This run uses the ASAP7 PDK with modified .lib files. The gates' delay, capacitance and power values were changed, so the results differ from those of the original ASAP7. The other PDK files (.lef, .gds, wire RC) are unchanged.

[config.mk]
export PLATFORM = asap7
export DESIGN_NAME = seq_addsub_sm_flat
export DESIGN_NICKNAME = d
export VERILOG_FILES = /design/src/rtl/seq_addsub_sm_if.sv /design/src/rtl/seq_addsub_sm.sv /design/src/flat_wrapper.sv
export SDC_FILE = /design/constraint.sdc
export NUM_CORES = 1
export LEC_CHECK = 0
export BC_NLDM_LIB_FILES = /design/modified/asap7sc7p5t_AO_RVT_FF_nldm_211120.lib /design/modified/asap7sc7p5t_INVBUF_RVT_FF_nldm_220122.lib /design/modified/asap7sc7p5t_OA_RVT_FF_nldm_211120.lib /design/modified/asap7sc7p5t_SIMPLE_RVT_FF_nldm_211120.lib /design/modified/asap7sc7p5t_SEQ_RVT_FF_nldm_220123.lib
export BUFFER_PORTS_ARGS = -buffer_cell BUFx2_ASAP7_75t_R
export CAP_MARGIN = 10
export CORE_UTILIZATION = 40
export CORNER = BC
export DETAILED_ROUTE_END_ITERATION = 10
export HOLD_SLACK_MARGIN = 12.0
export PLACE_DENSITY = 0.66
export SLEW_MARGIN = 10
export SYNTH_ARGS = -nofsm -noshare
export SYNTH_HDL_FRONTEND = slang
export SYNTH_SLANG_ARGS = --single-unit
[constraint.sdc]
# times in ps, capacitances in fF
create_clock -name clk -period 605 [get_ports clk]
set_input_delay 121 -clock clk [delete_from_list [all_inputs] [get_ports clk]]
set_output_delay 121 -clock clk [all_outputs]
set_load 1 [all_outputs]
[src/rtl/seq_addsub_sm_if.sv]
// Handshake and data bundle for seq_addsub_sm.
// With SEQ_ADDSUB_ZERO_FLAG_EN defined, the bundle also carries the zero-result flag.
interface seq_addsub_sm_if #(
    parameter int WIDTH = 8
);
    logic             in_valid;
    logic             in_ready;
    logic             op;
    logic [WIDTH-1:0] a;
    logic [WIDTH-1:0] b;
    logic             out_valid;
    logic             out_ready;
    logic [WIDTH-1:0] mag;
    logic             neg;
    logic             cout;
`ifdef SEQ_ADDSUB_ZERO_FLAG_EN
    logic             zero;
`endif

    modport slave (
        input  in_valid, op, a, b, out_ready,
        output in_ready, out_valid, mag, neg, cout
`ifdef SEQ_ADDSUB_ZERO_FLAG_EN
        , zero
`endif
    );

    modport master (
        output in_valid, op, a, b, out_ready,
        input  in_ready, out_valid, mag, neg, cout
`ifdef SEQ_ADDSUB_ZERO_FLAG_EN
        , zero
`endif
    );
endinterface

[src/rtl/seq_addsub_sm.sv]
// Multi-cycle sign-magnitude add/subtract through one shared CHUNK-bit adder, LSB chunk first.
// Optional SEQ_ADDSUB_ZERO_FLAG_EN adds a registered zero-result flag.
module seq_addsub_sm #(
    parameter int WIDTH = 8,
    parameter int CHUNK = 4
) (
    input logic            clk,
    input logic            rst_n,
    seq_addsub_sm_if.slave bus
);
    localparam int N  = WIDTH / CHUNK;
    localparam int CW = (N > 1) ? $clog2(N) : 1;

    typedef enum logic [1:0] {IDLE, DIFF, FIX, DONE} state_t;

    state_t           state, state_nxt;
    logic [WIDTH-1:0] ra, rb, acc, acc_nxt;
    logic             op_r, carry, neg_r, cout_r;
    logic [CW-1:0]    cnt;
    logic [CHUNK-1:0] x, y;
    logic [CHUNK:0]   sum;
    logic             last;
`ifdef SEQ_ADDSUB_ZERO_FLAG_EN
    logic             zero_r;
    assign bus.zero = zero_r;
`endif

    // One adder serves both passes: a + (b or ~b) in DIFF, ~acc + carry in FIX.
    always_comb begin
        x = ra[CHUNK-1:0];
        y = op_r ? rb[CHUNK-1:0] : ~rb[CHUNK-1:0];
        if (state == FIX) begin
            x = ~acc[CHUNK-1:0];
            y = '0;
        end
        sum     = {1'b0, x} + {1'b0, y} + {{CHUNK{1'b0}}, carry};
        acc_nxt = (acc >> CHUNK) | (WIDTH'(sum[CHUNK-1:0]) << (WIDTH - CHUNK));
        last    = (cnt == CW'(N - 1));
    end

    always_comb begin
        state_nxt = state;
        case (state)
            IDLE: if (bus.in_valid) state_nxt = DIFF;
            DIFF: if (last) state_nxt = (!op_r && !sum[CHUNK]) ? FIX : DONE;
            FIX:  if (last) state_nxt = DONE;
            DONE: if (bus.out_ready) state_nxt = IDLE;
            default: state_nxt = IDLE;
        endcase
    end

    assign bus.in_ready  = (state == IDLE);
    assign bus.out_valid = (state == DONE);
    assign bus.mag       = acc;
    assign bus.neg       = neg_r;
    assign bus.cout      = cout_r;

    always_ff @(posedge clk or negedge rst_n) begin
        if (!rst_n) begin
            state  <= IDLE;
            ra     <= '0;
            rb     <= '0;
            acc    <= '0;
            op_r   <= 1'b0;
            carry  <= 1'b0;
            neg_r  <= 1'b0;
            cout_r <= 1'b0;
            cnt    <= '0;
`ifdef SEQ_ADDSUB_ZERO_FLAG_EN
            zero_r <= 1'b0;
`endif
        end else begin
            state <= state_nxt;
            case (state)
                IDLE: if (bus.in_valid) begin
                    ra     <= bus.a;
                    rb     <= bus.b;
                    op_r   <= bus.op;
                    carry  <= ~bus.op;
                    cnt    <= '0;
                    neg_r  <= 1'b0;
                    cout_r <= 1'b0;
`ifdef SEQ_ADDSUB_ZERO_FLAG_EN
                    zero_r <= 1'b0;
`endif
                end
                DIFF: begin
                    acc   <= acc_nxt;
                    ra    <= ra >> CHUNK;
                    rb    <= rb >> CHUNK;
                    carry <= sum[CHUNK];
                    cnt   <= cnt + 1'b1;
                    if (last) begin
                        cnt <= '0;
                        // No final carry on a subtract means a<b: negate back to a magnitude.
                        if (!op_r && !sum[CHUNK]) begin
                            neg_r <= 1'b1;
                            carry <= 1'b1;
                        end else begin
                            cout_r <= op_r & sum[CHUNK];
`ifdef SEQ_ADDSUB_ZERO_FLAG_EN
                            zero_r <= (acc_nxt == '0);
`endif
                        end
                    end
                end
                FIX: begin
                    acc   <= acc_nxt;
                    carry <= sum[CHUNK];
                    cnt   <= cnt + 1'b1;
`ifdef SEQ_ADDSUB_ZERO_FLAG_EN
                    if (last) zero_r <= (acc_nxt == '0);
`endif
                end
                default: ;
            endcase
        end
    end
endmodule

[src/flat_wrapper.sv]
// flat-port wrapper written by rule: the top's interface ports become plain ports
module seq_addsub_sm_flat 
#(
    parameter int WIDTH = 8,
    parameter int CHUNK = 4
)
  (clk, rst_n, bus_in_valid, bus_op, bus_a, bus_b, bus_out_ready, bus_in_ready, bus_out_valid, bus_mag, bus_neg, bus_cout);
  seq_addsub_sm_if #(.WIDTH(WIDTH)) bus_i ();
  input logic clk;
  input logic rst_n;
  input wire logic [$bits(bus_i.in_valid)-1:0] bus_in_valid;
  input wire logic [$bits(bus_i.op)-1:0] bus_op;
  input wire logic [$bits(bus_i.a)-1:0] bus_a;
  input wire logic [$bits(bus_i.b)-1:0] bus_b;
  input wire logic [$bits(bus_i.out_ready)-1:0] bus_out_ready;
  output wire logic [$bits(bus_i.in_ready)-1:0] bus_in_ready;
  output wire logic [$bits(bus_i.out_valid)-1:0] bus_out_valid;
  output wire logic [$bits(bus_i.mag)-1:0] bus_mag;
  output wire logic [$bits(bus_i.neg)-1:0] bus_neg;
  output wire logic [$bits(bus_i.cout)-1:0] bus_cout;
  assign bus_i.in_valid = bus_in_valid;
  assign bus_i.op = bus_op;
  assign bus_i.a = bus_a;
  assign bus_i.b = bus_b;
  assign bus_i.out_ready = bus_out_ready;
  assign bus_in_ready = bus_i.in_ready;
  assign bus_out_valid = bus_i.out_valid;
  assign bus_mag = bus_i.mag;
  assign bus_neg = bus_i.neg;
  assign bus_cout = bus_i.cout;
  seq_addsub_sm #(.WIDTH(WIDTH), .CHUNK(CHUNK)) u_core (.clk(clk), .rst_n(rst_n), .bus(bus_i));
endmodule
[asap7_excerpts/config.mk]
# Excerpt of asap7/config.mk
# A value set with ?= is a default, which the design's own settings replace.
export DONT_USE_CELLS          = *x1p*_ASAP7* *xp*_ASAP7*
export DONT_USE_CELLS          += SDF* ICG*
export MIN_ROUTING_LAYER       ?= M2
export MIN_CLK_ROUTING_LAYER   ?= M4
export MAX_ROUTING_LAYER       ?= M7
[asap7_excerpts/tech.lef]
# Excerpt of asap7/lef/asap7_tech_1x_201209.lef
LAYER M1
  TYPE ROUTING ;
  DIRECTION VERTICAL ;
  PITCH 0.036 ;
  WIDTH 0.018 ;
END M1
LAYER M2
  TYPE ROUTING ;
  DIRECTION HORIZONTAL ;
  WIDTH 0.018 ;
  PITCH 0.045 0.036 ;
END M2
LAYER M3
  TYPE ROUTING ;
  DIRECTION VERTICAL ;
  PITCH 0.036 ;
  WIDTH 0.018 ;
END M3
LAYER M4
  TYPE ROUTING ;
  DIRECTION HORIZONTAL ;
  PITCH 0.048 ;
  WIDTH 0.024 ;
END M4
LAYER M5
  TYPE ROUTING ;
  DIRECTION VERTICAL ;
  PITCH 0.048 ;
  WIDTH 0.024 ;
END M5
LAYER M6
  TYPE ROUTING ;
  DIRECTION HORIZONTAL ;
  PITCH 0.064 ;
  WIDTH 0.032 ;
END M6
LAYER M7
  TYPE ROUTING ;
  DIRECTION VERTICAL ;
  PITCH 0.064 ;
  WIDTH 0.032 ;
  TYPE ROUTING ;
  DIRECTION VERTICAL ;
END M7
# Excerpt of asap7/lef/asap7sc7p5t_28_R_1x_220121a.lef
SITE asap7sc7p5t
  CLASS CORE ;
  SIZE 0.054 BY 0.270 ;
END asap7sc7p5t
[asap7_excerpts/setRC.tcl]
# Excerpt of asap7/setRC.tcl
# kohm/um and fF/um, for estimates until the routed wires are extracted.
set_layer_rc -layer M2 -resistance 4.62311E-02 -capacitance 1.84542E-01
set_layer_rc -layer M3 -resistance 3.63251E-02 -capacitance 1.53955E-01
set_layer_rc -layer M4 -resistance 2.03083E-02 -capacitance 1.89434E-01
set_layer_rc -layer M5 -resistance 1.93005E-02 -capacitance 1.71593E-01
set_layer_rc -layer M6 -resistance 1.18619E-02 -capacitance 1.76146E-01
set_layer_rc -layer M7 -resistance 1.25311E-02 -capacitance 1.47030E-01
set_wire_rc -signal -resistance 3.23151E-02 -capacitance 1.73323E-01
set_wire_rc -clock -resistance 5.13971E-02 -capacitance 1.44549E-01
[asap7_excerpts/modified/cells.lib]
/* modified .lib: these are not the original PDK's values */
/* An excerpt, not the whole library; the values are the modified ones that the flow read. Cells:
   for some kinds of gate, the type with the most total area after synthesis (run 1). Some cells of
   the worst setup path after synthesis (run 1) are included. Some of that path's arcs have their
   delay table, with only the index points near the path's slews and loads. Of an arc's conditions,
   only those that set its delay on the path are kept. Further tables are examples, with their first
   few index points only. All files have the units and conditions of the first. Everything else is
   left out. */
/* /design/modified/asap7sc7p5t_AO_RVT_FF_nldm_211120.lib (modified) */
library (asap7sc7p5t_AO_RVT_FF_nldm_211120) {
  delay_model : table_lookup;
  capacitive_load_unit (1,ff);
  leakage_power_unit : "1pW";
  time_unit : "1ps";
  voltage_unit : "1V";
  nom_voltage : 0.77;
  lu_table_template (delay_template_7x7_x1) {
    variable_1 : input_net_transition;
    variable_2 : total_output_net_capacitance;
  }
  cell (AO32x1_ASAP7_75t_R) {
    area : 0.11664;
    leakage_power () {
      value : 173.446;
    }
    pin (Y) {
      direction : output;
      function : "(A1 * A2 * A3) + (B1 * B2)";
      timing () {
        related_pin : "B2";
        timing_sense : positive_unate;
        timing_type : combinational;
        when : "(A1 * A2 * !A3 * B1)";
        cell_fall (delay_template_7x7_x1) {
          index_1 ("5, 10, 20");
          index_2 ("0.72, 1.44, 2.88");
          values ( \
            "18.0162, 20.1465, 23.6895", \
            "19.2334, 21.372, 24.9063", \
            "21.934, 24.0551, 27.6068" \
          );
        }
      }
    }
    pin (A1) {
      direction : input;
      capacitance : 0.466984;
      rise_capacitance : 0.462868;
      fall_capacitance : 0.466984;
    }
    pin (A2) {
      direction : input;
      capacitance : 0.394579;
      rise_capacitance : 0.394579;
      fall_capacitance : 0.391766;
    }
    pin (A3) {
      direction : input;
      capacitance : 0.434656;
      rise_capacitance : 0.434656;
      fall_capacitance : 0.431619;
    }
    pin (B1) {
      direction : input;
      capacitance : 0.408164;
      rise_capacitance : 0.407534;
      fall_capacitance : 0.408164;
    }
    pin (B2) {
      direction : input;
      capacitance : 0.372195;
      rise_capacitance : 0.372195;
      fall_capacitance : 0.367882;
    }
  }
}
/* /design/modified/asap7sc7p5t_INVBUF_RVT_FF_nldm_220122.lib (modified) */
library (asap7sc7p5t_INVBUF_RVT_FF_nldm_211120) {
  lu_table_template (delay_template_7x7_x1) {
    variable_1 : input_net_transition;
    variable_2 : total_output_net_capacitance;
  }
  power_lut_template (power_template_7x7_x1) {
    variable_1 : input_transition_time;
    variable_2 : total_output_net_capacitance;
  }
  cell (BUFx2_ASAP7_75t_R) {
    area : 0.0729;
    leakage_power () {
      value : 159.171;
    }
    pin (Y) {
      direction : output;
      function : "A";
      timing () {
        related_pin : "A";
        timing_sense : positive_unate;
        timing_type : combinational;
        cell_fall (delay_template_7x7_x1) {
          index_1 ("10, 20, 40");
          index_2 ("5.76, 11.52");
          values ( \
            "16.1941, 21.5378", \
            "18.6096, 23.9208", \
            "22.4697, 27.8507" \
          );
        }
      }
      internal_power () {
        related_pin : "A";
        rise_power (power_template_7x7_x1) {
          index_1 ("5, 10");
          index_2 ("1.44, 2.88, 5.76");
          values ( \
            "0.346973, 0.362807, 0.379613", \
            "0.336587, 0.350375, 0.366374" \
          );
        }
      }
    }
    pin (A) {
      direction : input;
      capacitance : 0.502027;
      rise_capacitance : 0.502027;
      fall_capacitance : 0.501734;
    }
  }
  cell (INVx1_ASAP7_75t_R) {
    area : 0.04374;
    leakage_power () {
      value : 49.2505;
    }
    pin (Y) {
      direction : output;
      function : "!A";
      timing () {
        related_pin : "A";
        timing_sense : negative_unate;
        timing_type : combinational;
        cell_rise (delay_template_7x7_x1) {
          index_1 ("5, 10, 20");
          index_2 ("0.72, 1.44, 2.88");
          values ( \
            "3.55216, 4.90282, 7.54763", \
            "4.56302, 6.05296, 8.68586", \
            "5.99357, 7.97267, 11.0913" \
          );
        }
      }
    }
    pin (A) {
      direction : input;
      capacitance : 0.793111;
      rise_capacitance : 0.793066;
      fall_capacitance : 0.793111;
    }
  }
}
/* /design/modified/asap7sc7p5t_OA_RVT_FF_nldm_211120.lib (modified) */
library (asap7sc7p5t_OA_RVT_FF_nldm_211120) {
  lu_table_template (delay_template_7x7_x1) {
    variable_1 : input_net_transition;
    variable_2 : total_output_net_capacitance;
  }
  power_lut_template (power_template_7x7_x1) {
    variable_1 : input_transition_time;
    variable_2 : total_output_net_capacitance;
  }
  cell (OA211x2_ASAP7_75t_R) {
    area : 0.11664;
    leakage_power () {
      value : 253.8;
    }
    pin (Y) {
      direction : output;
      function : "(A1 * B * C) + (A2 * B * C)";
      timing () {
        related_pin : "B";
        timing_sense : positive_unate;
        timing_type : combinational;
        when : "(A1 * A2 * C)";
        cell_fall (delay_template_7x7_x1) {
          index_1 ("5, 10");
          index_2 ("1.44, 2.88, 5.76");
          values ( \
            "25.5709, 28.4498, 33.0229", \
            "27.1545, 30.0301, 34.6137" \
          );
        }
      }
      internal_power () {
        related_pin : "C";
        when : "(!A1 * A2 * B)";
        rise_power (power_template_7x7_x1) {
          index_1 ("5, 10");
          index_2 ("1.44, 2.88, 5.76");
          values ( \
            "0.239452, 0.245712, 0.255347", \
            "0.237232, 0.24328, 0.252997" \
          );
        }
      }
    }
    pin (A1) {
      direction : input;
      capacitance : 0.546578;
      rise_capacitance : 0.542005;
      fall_capacitance : 0.546578;
    }
    pin (A2) {
      direction : input;
      capacitance : 0.576123;
      rise_capacitance : 0.575768;
      fall_capacitance : 0.576123;
    }
    pin (B) {
      direction : input;
      capacitance : 0.441387;
      rise_capacitance : 0.441387;
      fall_capacitance : 0.434594;
    }
    pin (C) {
      direction : input;
      capacitance : 0.451734;
      rise_capacitance : 0.451734;
      fall_capacitance : 0.443533;
    }
  }
}
/* /design/modified/asap7sc7p5t_SIMPLE_RVT_FF_nldm_211120.lib (modified) */
library (asap7sc7p5t_SIMPLE_RVT_FF_nldm_250407) {
  lu_table_template (delay_template_7x7) {
    variable_1 : input_net_transition;
    variable_2 : total_output_net_capacitance;
  }
  cell (AND2x2_ASAP7_75t_R) {
    area : 0.08748;
    cell_leakage_power : 188.262;
    leakage_power () {
      value : 188.262;
    }
    pin (Y) {
      direction : output;
      function : "(A * B)";
      timing () {
        related_pin : "B";
        timing_sense : positive_unate;
        timing_type : combinational;
        cell_fall (delay_template_7x7) {
          index_1 ("10, 20");
          index_2 ("2.88, 5.76, 11.52");
          values ( \
            "16.746, 20.3405, 26.8977", \
            "19.7378, 23.3481, 29.8974" \
          );
        }
      }
    }
    pin (A) {
      direction : input;
      capacitance : 0.661667;
      rise_capacitance : 0.661667;
      fall_capacitance : 0.648456;
    }
    pin (B) {
      direction : input;
      capacitance : 0.675103;
      rise_capacitance : 0.674083;
      fall_capacitance : 0.675103;
    }
  }
  cell (FAx1_ASAP7_75t_R) {
    area : 0.20412;
    cell_leakage_power : 205.056;
    leakage_power () {
      value : 205.056;
    }
    pin (CON) {
      direction : output;
      function : "(!A * !B) + (!A * !CI) + (!B * !CI)";
      timing () {
        related_pin : "CI";
        timing_sense : negative_unate;
        timing_type : combinational;
        when : "(A * !B)";
        cell_fall (delay_template_7x7) {
          index_1 ("5, 10, 20, 40");
          index_2 ("0.72, 1.44, 2.88, 5.76");
          values ( \
            "9.12104, 11.6444, 16.5824, 26.3405", \
            "10.324, 12.8671, 17.8284, 27.6069", \
            "12.7365, 15.3599, 20.3348, 30.1459", \
            "15.9831, 19.4413, 25.2888, 35.2586" \
          );
        }
      }
    }
    pin (SN) {
      direction : output;
      function : "(A * B * !CI) + (A * !B * CI) + (!A * B * CI) + (!A * !B * !CI)";
    }
    pin (A) {
      direction : input;
      capacitance : 1.83895;
      rise_capacitance : 1.83895;
      fall_capacitance : 1.83726;
    }
    pin (B) {
      direction : input;
      capacitance : 2.01778;
      rise_capacitance : 2.01484;
      fall_capacitance : 2.01778;
    }
    pin (CI) {
      direction : input;
      capacitance : 1.48616;
      rise_capacitance : 1.48414;
      fall_capacitance : 1.48616;
    }
  }
  cell (NAND2x1_ASAP7_75t_R) {
    area : 0.08748;
    cell_leakage_power : 120.488;
    leakage_power () {
      value : 120.488;
    }
    pin (Y) {
      direction : output;
      function : "(!A) + (!B)";
      timing () {
        related_pin : "A";
        timing_sense : negative_unate;
        timing_type : combinational;
        cell_rise (delay_template_7x7) {
          index_1 ("5, 10, 20");
          index_2 ("0.72, 1.44");
          values ( \
            "5.42846, 6.83004", \
            "6.57579, 7.98574", \
            "8.60601, 10.2836" \
          );
        }
      }
    }
    pin (A) {
      direction : input;
      capacitance : 1.1653;
      rise_capacitance : 1.1653;
      fall_capacitance : 1.12893;
    }
    pin (B) {
      direction : input;
      capacitance : 1.16699;
      rise_capacitance : 1.16526;
      fall_capacitance : 1.16699;
    }
  }
  cell (NOR2x1_ASAP7_75t_R) {
    area : 0.08748;
    cell_leakage_power : 74.7728;
    leakage_power () {
      value : 74.7728;
    }
    pin (Y) {
      direction : output;
      function : "(!A * !B)";
    }
    pin (A) {
      direction : input;
      capacitance : 0.860658;
      rise_capacitance : 0.831673;
      fall_capacitance : 0.860658;
    }
    pin (B) {
      direction : input;
      capacitance : 0.87231;
      rise_capacitance : 0.87231;
      fall_capacitance : 0.870762;
    }
  }
  cell (NOR2x2_ASAP7_75t_R) {
    area : 0.1458;
    pin (Y) {
      direction : output;
      function : "(!A * !B)";
      timing () {
        related_pin : "B";
        timing_sense : negative_unate;
        timing_type : combinational;
        cell_rise (delay_template_7x7) {
          index_1 ("10, 20");
          index_2 ("1.44, 2.88");
          values ( \
            "9.42524, 12.0702", \
            "11.6645, 15.168" \
          );
        }
      }
    }
    pin (A) {
      direction : input;
      capacitance : 1.66556;
      rise_capacitance : 1.61064;
      fall_capacitance : 1.66556;
    }
    pin (B) {
      direction : input;
      capacitance : 1.759;
      rise_capacitance : 1.759;
      fall_capacitance : 1.75566;
    }
  }
  cell (OR3x1_ASAP7_75t_R) {
    area : 0.08748;
    cell_leakage_power : 81.5435;
    leakage_power () {
      value : 81.5435;
    }
    pin (Y) {
      direction : output;
      function : "(A) + (B) + (C)";
    }
    pin (A) {
      direction : input;
      capacitance : 0.660232;
      rise_capacitance : 0.660232;
      fall_capacitance : 0.658992;
    }
    pin (B) {
      direction : input;
      capacitance : 0.619319;
      rise_capacitance : 0.607475;
      fall_capacitance : 0.619319;
    }
    pin (C) {
      direction : input;
      capacitance : 0.652731;
      rise_capacitance : 0.639495;
      fall_capacitance : 0.652731;
    }
  }
  cell (OR3x2_ASAP7_75t_R) {
    area : 0.10206;
    pin (Y) {
      direction : output;
      function : "(A) + (B) + (C)";
      timing () {
        related_pin : "B";
        timing_sense : positive_unate;
        timing_type : combinational;
        cell_fall (delay_template_7x7) {
          index_1 ("5, 10");
          index_2 ("2.88, 5.76");
          values ( \
            "29.2411, 34.3821", \
            "30.3949, 35.5416" \
          );
        }
      }
    }
    pin (A) {
      direction : input;
      capacitance : 0.661117;
      rise_capacitance : 0.661117;
      fall_capacitance : 0.660071;
    }
    pin (B) {
      direction : input;
      capacitance : 0.619265;
      rise_capacitance : 0.607305;
      fall_capacitance : 0.619265;
    }
    pin (C) {
      direction : input;
      capacitance : 0.649842;
      rise_capacitance : 0.636672;
      fall_capacitance : 0.649842;
    }
  }
  cell (TIEHIx1_ASAP7_75t_R) {
    area : 0.04374;
    cell_leakage_power : 1.17619;
    leakage_power () {
      value : 1.17619;
    }
    pin (H) {
      direction : output;
      function : "1";
    }
  }
  cell (XOR2x2_ASAP7_75t_R) {
    area : 0.16038;
    cell_leakage_power : 223.962;
    leakage_power () {
      value : 223.962;
    }
    pin (Y) {
      direction : output;
      function : "(A * !B) + (!A * B)";
      timing () {
        related_pin : "A";
        timing_sense : non_unate;
        timing_type : combinational;
        cell_rise (delay_template_7x7) {
          index_1 ("5, 10");
          index_2 ("1.44, 2.88");
          values ( \
            "15.4908, 17.2245", \
            "16.4748, 18.2112" \
          );
        }
      }
    }
    pin (A) {
      direction : input;
      capacitance : 1.1452;
      rise_capacitance : 1.05653;
      fall_capacitance : 1.1452;
    }
    pin (B) {
      direction : input;
      capacitance : 1.244;
      rise_capacitance : 1.244;
      fall_capacitance : 1.23648;
    }
  }
}
/* /design/modified/asap7sc7p5t_SEQ_RVT_FF_nldm_220123.lib (modified) */
library (asap7sc7p5t_SEQ_RVT_FF_nldm_220123) {
  lu_table_template (delay_template_7x7) {
    variable_1 : input_net_transition;
    variable_2 : total_output_net_capacitance;
  }
  power_lut_template (passive_power_template_7x1) {
    variable_1 : input_transition_time;
  }
  cell (DFFASRHQNx1_ASAP7_75t_R) {
    area : 0.37908;
    leakage_power () {
      value : 226.898;
    }
    pin (QN) {
      direction : output;
      function : "IQN";
      timing () {
        related_pin : "CLK";
        timing_sense : non_unate;
        timing_type : rising_edge;
        cell_rise (delay_template_7x7) {
          index_1 ("5, 10");
          index_2 ("0.72, 1.44, 2.88");
          values ( \
            "41.3772, 45.3329, 51.862", \
            "43.0741, 47.0411, 53.5734" \
          );
        }
      }
    }
    pin (CLK) {
      direction : input;
      capacitance : 0.483026;
      rise_capacitance : 0.483026;
      fall_capacitance : 0.48284;
      internal_power () {
        when : "(!D * !RESETN * !SETN * !QN)";
        rise_power (passive_power_template_7x1) {
          index_1 ("5, 10, 20");
          values ( \
            "0.418125, 0.412075, 0.406215" \
          );
        }
      }
    }
    pin (D) {
      direction : input;
      capacitance : 0.598492;
      rise_capacitance : 0.598492;
      fall_capacitance : 0.595691;
    }
    pin (RESETN) {
      direction : input;
      capacitance : 0.770793;
      rise_capacitance : 0.770793;
      fall_capacitance : 0.768291;
    }
    pin (SETN) {
      direction : input;
      capacitance : 1.11788;
      rise_capacitance : 1.11563;
      fall_capacitance : 1.11788;
    }
    ff (IQN,IQNN) {
      clear : "!SETN";
      clocked_on : "CLK";
      next_state : "!D";
      preset : "!RESETN";
    }
  }
}
(results with the modified .lib)
# Word level (Yosys, flattened, before mapping)
# Index checks and enable logic that the tools add are counted.
[op_classes]
n_eq_ne = 9
bitwise = 5
addsub = 3
mux = 26
n_reduce_logical = 13
[ops]
columns = ["operator", "count"]
rows = [
  ["8-bit one-hot mux with 2 select lines", 2],
  ["8-bit 2-to-1 mux", 2],
  ["4-bit 2-to-1 mux", 3],
  ["4-bit AND reduction", 3],
  ["1-bit 2-to-1 mux", 10],
  ["2-bit 2-to-1 mux", 4],
  ["4-bit inverter", 2],
  ["4-bit by 8-bit bitwise OR with 8-bit output", 1],
  ["2-bit one-hot mux with 4 select lines", 1],
  ["2-bit by 1-bit != test with 1-bit output, second input constant", 3],
  ["2-bit != test, second input constant", 3],
  ["1-bit one-hot mux with 3 select lines", 2],
  ["2-bit AND reduction", 3],
  ["4-bit by 4-bit adder with 5-bit output", 1],
  ["5-bit by 1-bit adder with 5-bit output", 1],
  ["2-bit == test, second input constant", 2],
  ["1-bit one-hot mux with 2 select lines", 2],
  ["3-bit nonzero test", 1],
  ["2-bit by 1-bit == test with 1-bit output, second input constant", 1],
  ["1-bit zero test", 2],
  ["2-bit zero test", 1],
  ["2-bit nonzero test", 1],
  ["2-bit OR reduction", 1],
  ["1-bit adder, second input constant", 1],
  ["3 further kinds", 3],
]
[totals]
elab_cells = 65
out_inout_bits = 12
in_bits = 21
register_bits = 31

# Longest topological paths before layout
# Gate-level depths: netlist (run 1).
[logic_depth]
word_depth = 10
depth_mapped = 13
ltp_nobuf = 12

# Worst setup path before layout (run 1)
# No wires, ideal clock.
[synth_path]
path_type = "register to register"
start = "register u_core.state[1]"
end = "register u_core.carry"
path_buffers = 1
slack_ps = 314.7
stages_incl_launch_ff = 14
setup_ps = 16.7
t_arrival_ps = 273.6
required_time_ps = 588.3
cell_sequence = "DFFASRHQNx1 -> INVx1 -> AND2x2 -> BUFx2 -> NOR2x1 -> AO21x1 -> FAx1 -> INVx1 -> FAx1 -> OR4x1 -> OA211x2 -> OR3x2 -> AO32x1 -> NOR2x2"
[synth_via]
elab_chain_len = 9
word_cells_on_any_way = 15
cone_classes = "2 x add/sub; 3 x eq/ne; 5 x mux; 5 x reduce/logical"
[synth_rtl]
columns = ["item", "line", "text"]
rows = [
  ["from (decl)", "seq_addsub_sm.sv:16", "state_t state, state_nxt;"],
  ["from (signal assigned)", "seq_addsub_sm.sv:73", "state <= state_nxt;"],
  ["2-bit == test", "seq_addsub_sm.sv:32, seq_addsub_sm.sv:74", ""],
  ["4-bit 2-to-1 mux", "seq_addsub_sm.sv:32", "if (state == FIX) begin"],
  ["4-bit by 4-bit adder with 5-bit output", "seq_addsub_sm.sv:36", "sum = {1'b0, x} + {1'b0, y} + {{CHUNK{1'b0}}, carry};"],
  ["5-bit by 1-bit adder with 5-bit output", "seq_addsub_sm.sv:36", ""],
  ["1-bit zero test", "seq_addsub_sm.sv:96", "if (!op_r && !sum[CHUNK]) begin"],
  ["1-bit logical AND", "seq_addsub_sm.sv:96", ""],
  ["1-bit 2-to-1 mux", "seq_addsub_sm.sv:96", ""],
  ["1-bit 2-to-1 mux", "seq_addsub_sm.sv:93", "if (last) begin"],
  ["1-bit one-hot mux with 3 select lines", "seq_addsub_sm.sv:74", "case (state)"],
  ["to (signal assigned)", "seq_addsub_sm.sv:79", "carry <= ~bus.op;"],
  ["to (signal assigned)", "seq_addsub_sm.sv:91", "carry <= sum[CHUNK];"],
  ["to (signal assigned)", "seq_addsub_sm.sv:109", "carry <= sum[CHUNK];"],
  ["to (decl)", "seq_addsub_sm.sv:18", "logic op_r, carry, neg_r, cout_r;"],
]
# Several ways; a longest one is shown, not always the timed one.
# A chain may end at the register's enable or synchronous reset.

# Worst setup path in the final report (run 1)
[layout_path]
start = "register u_core.state[0]"
end = "register u_core.carry"
# The elaborated chain is that of the path after synthesis.

# The excerpt's cells in the synthesized netlist (run 1)
[synth_cell_usage]
columns = ["cell_type", "count", "area_um2"]
rows = [
  ["DFFASRHQNx1", 31, 11.751],
  ["OA211x2", 13, 1.516],
  ["BUFx2", 18, 1.312],
  ["AO32x1", 10, 1.166],
  ["INVx1", 26, 1.137],
  ["NAND2x1", 13, 1.137],
  ["XOR2x2", 4, 0.642],
  ["AND2x2", 7, 0.612],
  ["FAx1", 3, 0.612],
  ["OR3x1", 6, 0.525],
  ["NOR2x1", 5, 0.437],
  ["NOR2x2", 1, 0.146],
  ["OR3x2", 1, 0.102],
  ["TIEHIx1", 1, 0.044],
  ["other types (17)", 51, 5.424],
  ["total", 190, 26.565],
]

# Cell delays on the worst setup path before layout (run 1)
# No wires, ideal clock.
[synth_launch]
path_type = "register to register"
launch_clk_at_ps = 0.0
[synth_path_arcs]
columns = ["cell_type", "arc", "edges", "in_slew_ps", "load_cap_fF", "cell_delay_ps"]
rows = [
  ["DFFASRHQNx1", "CLK to QN", "rise to rise", 0.0, 2.00, 46.2],
  ["INVx1", "A to Y", "rise to fall", 24.6, 3.33, 11.4],
  ["AND2x2", "B to Y", "fall to fall", 14.7, 4.19, 19.8],
  ["BUFx2", "A to Y", "fall to fall", 13.0, 6.60, 17.7],
  ["NOR2x1", "B to Y", "fall to rise", 14.9, 0.53, 9.5],
  ["AO21x1", "B to Y", "rise to rise", 12.0, 1.48, 12.5],
  ["FAx1", "CI to CON", "rise to fall", 10.6, 0.79, 10.7],
  ["INVx1", "A to Y", "fall to rise", 16.8, 1.48, 7.5],
  ["FAx1", "CI to CON", "rise to fall", 9.2, 3.49, 19.7],
  ["OR4x1", "D to Y", "fall to fall", 34.9, 0.43, 30.9],
  ["OA211x2", "B to Y", "fall to fall", 9.5, 0.62, 25.4],
  ["OR3x2", "B to Y", "fall to fall", 9.2, 3.06, 30.5],
  ["AO32x1", "B2 to Y", "fall to fall", 15.7, 1.76, 23.7],
  ["NOR2x2", "B to Y", "fall to rise", 11.7, 0.60, 8.2],
]
[synth_capture]
t_arrival_ps = 273.6
required_time_ps = 588.3
slack_ps = 314.7

(results with the modified .lib)
==> results of run 1 <==
==> area by class of cell <==
class | count | share of cell area, %
inverter | 27 | 3.864
clock buffer | 8 | 2.168
multi-input combinational | 110 | 38.60
sequential | 31 | 37.98
timing repair buffer | 32 | 7.540
tie | 31 | 4.383
tap | 58 | 5.467
==> state kept, by name (all words and copies together), names as in the netlist <==
signal	flops
u_core.state	2
u_core.op_r	1
u_core.cnt	1
u_core.bus.neg	1
u_core.bus.mag	8
u_core.ra	8
u_core.carry	1
u_core.rb	8
u_core.bus.cout	1
==> metrics by stage <==
step / utilization, % / instances / power [mW] / hold slack (ps)
after floorplan: - / 220 / 0.5868 / 40.32
final: 48.78 / 297 / 0.6631 / 42.38
after detailed placement: 47.72 / 289 / 0.6103 / 42.39
after CTS: 48.78 / 297 / 0.6664 / 42.50
after global placement: 47.72 / 289 / 0.6070 / 41.98
after global routing: 48.78 / 297 / 0.6866 / 43.71
==> per-layer routing <==
metal	GRT usage, %	up-vias	routed length, um
M1	-	689	-
M2	12.14	976	183
M3	11.11	65	214
M4	3.082	14	41
M5	1.691	0	12
M6	0	0	0
M7	0	-	0
==> power by group <==
group          switching [mW]  internal [mW]  total [mW]
sequential             0.0392          0.161       0.201
combinational           0.158          0.247       0.405
clock                  0.0245         0.0327      0.0572
==> cell usage in the layout (no fill, tap or decap), drive strengths merged, types with 6 or more instances in the layout <==
master / netlist / layout
AO21: 15 / 15
AND2: 7 / 7
AO32: 10 / 10
OR3: 7 / 7
TIEHI: 1 / 31
INV: 27 / 27
DFFASRHQN: 31 / 31
NAND2: 13 / 13
BUF: 21 / 40
OA211: 13 / 13
NOR2: 6 / 6
OA21: 9 / 9
AOI21: 9 / 9
==> logic make-up after synthesis <==
logic type | count (synthesis)
buffers and inverters | 48
DFF | 31
other | 1
AOI/OAI and AO/OA | 60
xor gates and xnor gates | 7
and+or+nand+nor | 40
adders and majority gates | 3
==> worst max path at each step <==
| stage | startpoint | end | slack (ps) | cells past startpoint |
|---|---|---|---|---|
| 5_1_grt | u_core.state[0] | u_core.carry | 253 | 11 |
| 2_1_floorplan | u_core.state[1] | u_core.carry | 315 | 13 |
| 4_1_cts | u_core.state[0] | u_core.carry | 264 | 11 |
| 6_report | u_core.state[0] | u_core.carry | 261 | 11 |
| 3_3_place_gp | u_core.state[0] | u_core.carry | 268 | 11 |
| 3_5_place_dp | u_core.state[0] | u_core.state[0] | 265 | 11 |
==> flow_metrics.tcl, run 1 <==
set metrics [dict create \
    die_x_um 10.15 \
    ff2ff_path_depth 11 \
    hold_depth 1 \
    io_pins 33 \
    setup_ws_ps 261.4 \
    row_count 29 \
    yosys.area_share.simple_pct 13.67 \
    syn_to_final_growth_pct 16.46 \
    grt.overflow.total 0 \
    path_buf_inv 1 \
    grt_pass1_vias 1674 \
    criticalPathCategory "reg2reg" \
    crit_path_frequent_cell "FAx1" \
    hold_end "u_core.ra[1]" \
    worstPathMaxFanout 19 \
    syn-instance-count 190 \
    fin_tns_setup_ps 0 \
    via_per_inst 5.872 \
    ys_types 31 \
    stdcell_area_um2 30.94 \
    tightest_slew_ps 113.2 \
    ctsResizeCount 0 \
    initial_utilization_pct 41.89 \
    io_buffers 32 \
    place_area_um2 30.27 \
    yosys_warnings 1 \
    synth-compound-area-share_pct 24.70 \
    endpoint_kind "flip-flop" \
    yosysTopAreaCellShare_pct 44.24 \
    ys_top_cells_by_area "DFFASRHQNx1 (44%), OA211x2 (5.7%), BUFx2 (4.9%), AO32x1 (4.4%), AO21x1 (4.3%)" \
    avgSynthCellArea_um2 0.1398 \
    fmax_ghz 2.910 \
    synthTopCellsByCount "DFFASRHQNx1 (31), INVx1 (26), BUFx2 (18)" \
    ys_seq_area_share_pct 44.24 \
    cts_setup_buffers 0 \
    drt-total-wl_um 452 \
    synthXorXnorAreaFrac_pct 4.281 \
    gp_congestion 0.5337 \
    slew-limit-headroom_pct 64.61 \
    critical-path-slowest-cell "DFFASRHQNx1" \
    cp.required_ps 618 \
    hpwl_um 349.9 \
    final.period_utilization_pct 56.79 \
    dr.pass1.iters 2 \
    r2r_start "u_core.state[0]" \
    dpl_worst_slack_ps 265.1 \
    routedWlPerCell_um 1.522 \
    skew_ps 2.103 \
    grt.total_usage_pct 5.712 \
    hold_path.class "reg2reg" \
    yosys.area_share.adder_pct 2.305 \
    p_per_area_nw_per_um2 21430 \
    path_clk_slew_ps 17 \
    synth_async_sr_flop_share_pct 100.0 \
    slew_violations 0 \
    setup.reg_to_reg.worst_slack_ps 261 \
    numCtsBuffers 5 \
    min_from "u_core.ra[1]" \
    r2r_end "u_core.carry" \
    die_area_um2 103.0 \
    max_stage_delay_ps 92 \
    cts-root-buf "BUFx2" \
    final-hold-violation-count 0 \
    multi_input_area_um2 11.94 \
    vdd_drop_max_mv 4.050 \
    drt_iter0_drc 30 \
    synth_area_um2 26.57 \
    path_cells "AND2x2, NOR2x1, AO21x1, FAx1, INVx1, FAx1, OR4x1, OA211x2, OR3x2, AO32x1, NOR2x2" \
    arrival_ps 357 \
    clock_latency_ps 27 \
    synth_most_common_cell "DFFASRHQNx1" \
    synth_ff_type "DFFASRHQNx1" \
    synth_comb_area_leader "compound AO/OA/AOI/OAI gates" \
    cts_max_level 2 \
    ant_nets 0 \
    clock_path_buffers 2 \
    cts.sinks 31 \
    nFillCells 348 \
    setup_viol 0 \
    cpLargestDelayFamily "simple AND/OR/NAND/NOR gates" \
    drc 0 \
    grt_max_degree 32 \
    rsz0062_at_grt "no" \
    num_vias 1744 \
    grt_pass1_wl_um 731 \
    critPathLaunchType "flip-flop" \
    seq_area_um2 11.75 \
    yosysTopAreaCell "DFFASRHQNx1" \
    outcome "complete, no violations" \
    max_cap_viol_count 0 \
    hold_buffers 0 \
    diodes 0 \
    final_nets 262 \
    die_h_um 10.15 \
    ys_ff_latch 31 \
    fin_crit_ps 343.6 \
    cts_tree "built" \
    core_um2 63.42 \
    power_leakage_nw 23.26 \
    drive_gt1_share_pct 34.31 \
]
Note: power is estimated with default switching activity, not from simulation.
==> run 2, diff against run 1 <==
- clock period: 605 -> 340 ps (I/O delays scaled with it)
(results with the modified .lib)
==> run 2 against run 1 <==
Net effect: utilization grew 0.25 points; critical path type unchanged; wire length is 0.22% higher; final cell count increased by 1.0%.
==> flow_metrics.tcl, run 2 (synthesis gave the netlist of run 1 again) <==
set metrics [dict create \
    outcome "complete, no violations" \
    hold_path.class "reg2reg" \
    clock_latency_ps 28 \
    drive_gt1_share_pct 35.12 \
    r2r_end "u_core.carry" \
    cp.required_ps 353 \
    grt_max_degree 32 \
    grt_pass1_vias 1684 \
    ff2ff_path_depth 12 \
    cts.sinks 31 \
    final.period_utilization_pct 86.30 \
    drt_iter0_drc 36 \
    io_pins 33 \
    max_cap_viol_count 0 \
    initial_utilization_pct 41.89 \
    cts_setup_buffers 0 \
    core_um2 63.42 \
    gp_congestion 0.5324 \
    endpoint_kind "flip-flop" \
    drc 0 \
    slew-limit-headroom_pct 65.96 \
    routedWlPerCell_um 1.510 \
    die_area_um2 103.0 \
    mostFrequentLayoutCells "BUFx2 (39), DFFASRHQNx1 (31), TIEHIx1 (31)" \
    dp.cells 292 \
    grt.overflow.total 0 \
    cts_tree "built" \
    grt_pass1_wl_um 756 \
    rsz0062_at_grt "no" \
    fin_tns_setup_ps 0 \
    layout_commonest_cell "BUFx2" \
    final_nets 265 \
    via_per_inst 5.790 \
    dr.pass1.iters 3 \
    critPathLaunch "u_core.state[1]" \
    slew_violations 0 \
    setup.reg_to_reg.worst_slack_ps 47 \
    final-hold-violation-count 0 \
    cts_max_level 2 \
    setup_viol 0 \
    cts-root-buf "BUFx2" \
    r2r_start "u_core.state[1]" \
    nFillCells 354 \
    io_buffers 32 \
    diodes 0 \
    worstPathMaxFanout 16 \
    ctsResizeCount 0 \
    m3_length_um 210 \
    instances_no_fill 300 \
    numCtsBuffers 5 \
    critPathLaunchType "flip-flop" \
    arrival_ps 307 \
    p_per_area_nw_per_um2 37880 \
    row_count 29 \
    num_vias 1737 \
    fin_crit_ps 293.4 \
    ant_nets 0 \
    criticalPathCategory "reg2reg" \
    path_clk_slew_ps 16 \
    tightest_slew_ps 108.9 \
    die_h_um 10.15 \
    syn_to_final_growth_pct 17.07 \
    wl_m4_um 52 \
    drt-total-wl_um 453 \
    fmax_ghz 3.408 \
    endpoint "u_core.carry" \
    die_x_um 10.15 \
    skew_ps 2.666 \
    hpwl_um 343.2 \
    clock_path_buffers 2 \
    vdd_drop_max_mv 7.435 \
    wl_m2_um 176 \
    grt.total_usage_pct 5.836 \
    hold_buffers 0 \
    power_leakage_nw 23.49 \
]
-- run 2: through the flow --
| stage | utilization, % | instance area [um2] | hold slack [ps] | total power, mW | worst slack [ps] |
|---|---|---|---|---|---|
| floorplan | - | 27.88 | 40.32 | 1.044 | 49.74 |
| global placement | 48.14 | 30.53 | 42.09 | 1.093 | 54.09 |
| detailed placement | 48.14 | 30.53 | 41.98 | 1.097 | 50.36 |
| CTS | 49.03 | 31.10 | 42.08 | 1.184 | 47.30 |
| global route | 49.03 | 31.10 | 42.69 | 1.219 | 38.58 |
| finish | 49.03 | 31.10 | 41.73 | 1.178 | 46.56 |
-- run 2: routing by layer --
layer / vias to the layer above / track usage, % / share of wire (%)
M1: 696 / - / -
M2: 933 / 12.76 / 39
M3: 88 / 11.05 / 46
M4: 20 / 3.082 / 11
M5: 0 / 1.775 / 3.1
M6: 0 / 0 / 0
M7: - / 0 / 0
-- run 2: how the worst min path moves through the flow --
stage / start / to / slack [ps] / cells past startpoint
2_1_floorplan: u_core.ra[0] / u_core.ra[0] / 40 / 1
3_3_place_gp: u_core.ra[1] / u_core.ra[1] / 42 / 1
3_5_place_dp: u_core.ra[0] / u_core.ra[0] / 42 / 1
4_1_cts: u_core.ra[0] / u_core.ra[0] / 42 / 1
5_1_grt: u_core.ra[0] / u_core.ra[0] / 43 / 1
6_report: u_core.ra[0] / u_core.ra[0] / 42 / 1
-- run 2: area by class of cell --
type | count | area, um2 | share of cell area [%]
Inverter | 27 | 1.196 | 3.844
Timing Repair Buffer | 35 | 2.595 | 8.345
Tie cell | 31 | 1.356 | 4.360
Clock inverter | 1 | 0.05832 | 0.1875
Multi-Input combinational cell | 110 | 11.94 | 38.40
Sequential cell | 31 | 11.75 | 37.79
Clock buffer | 7 | 0.5103 | 1.641
Tap cell | 58 | 1.691 | 5.438
-- run 2: worst max-delay path, cell delays in order (launching register included) --
cell and delay, ps:
DFFASRHQNx1 49, INVx1 12, AND2x2 28, NOR2x1 13, AO21x1 13, FAx1 11
INVx1 8, FAx1 21, OR4x1 32, OA211x2 26, OR3x2 31, AO32x1 25
NOR2x2 8
-- run 2: where the power goes --
group	switching (mW)	internal, mW	leakage (nW)
combinational	0.308	0.449	18.7
sequential	0.0453	0.287	4.23
clock	0.0452	0.0438	0.606
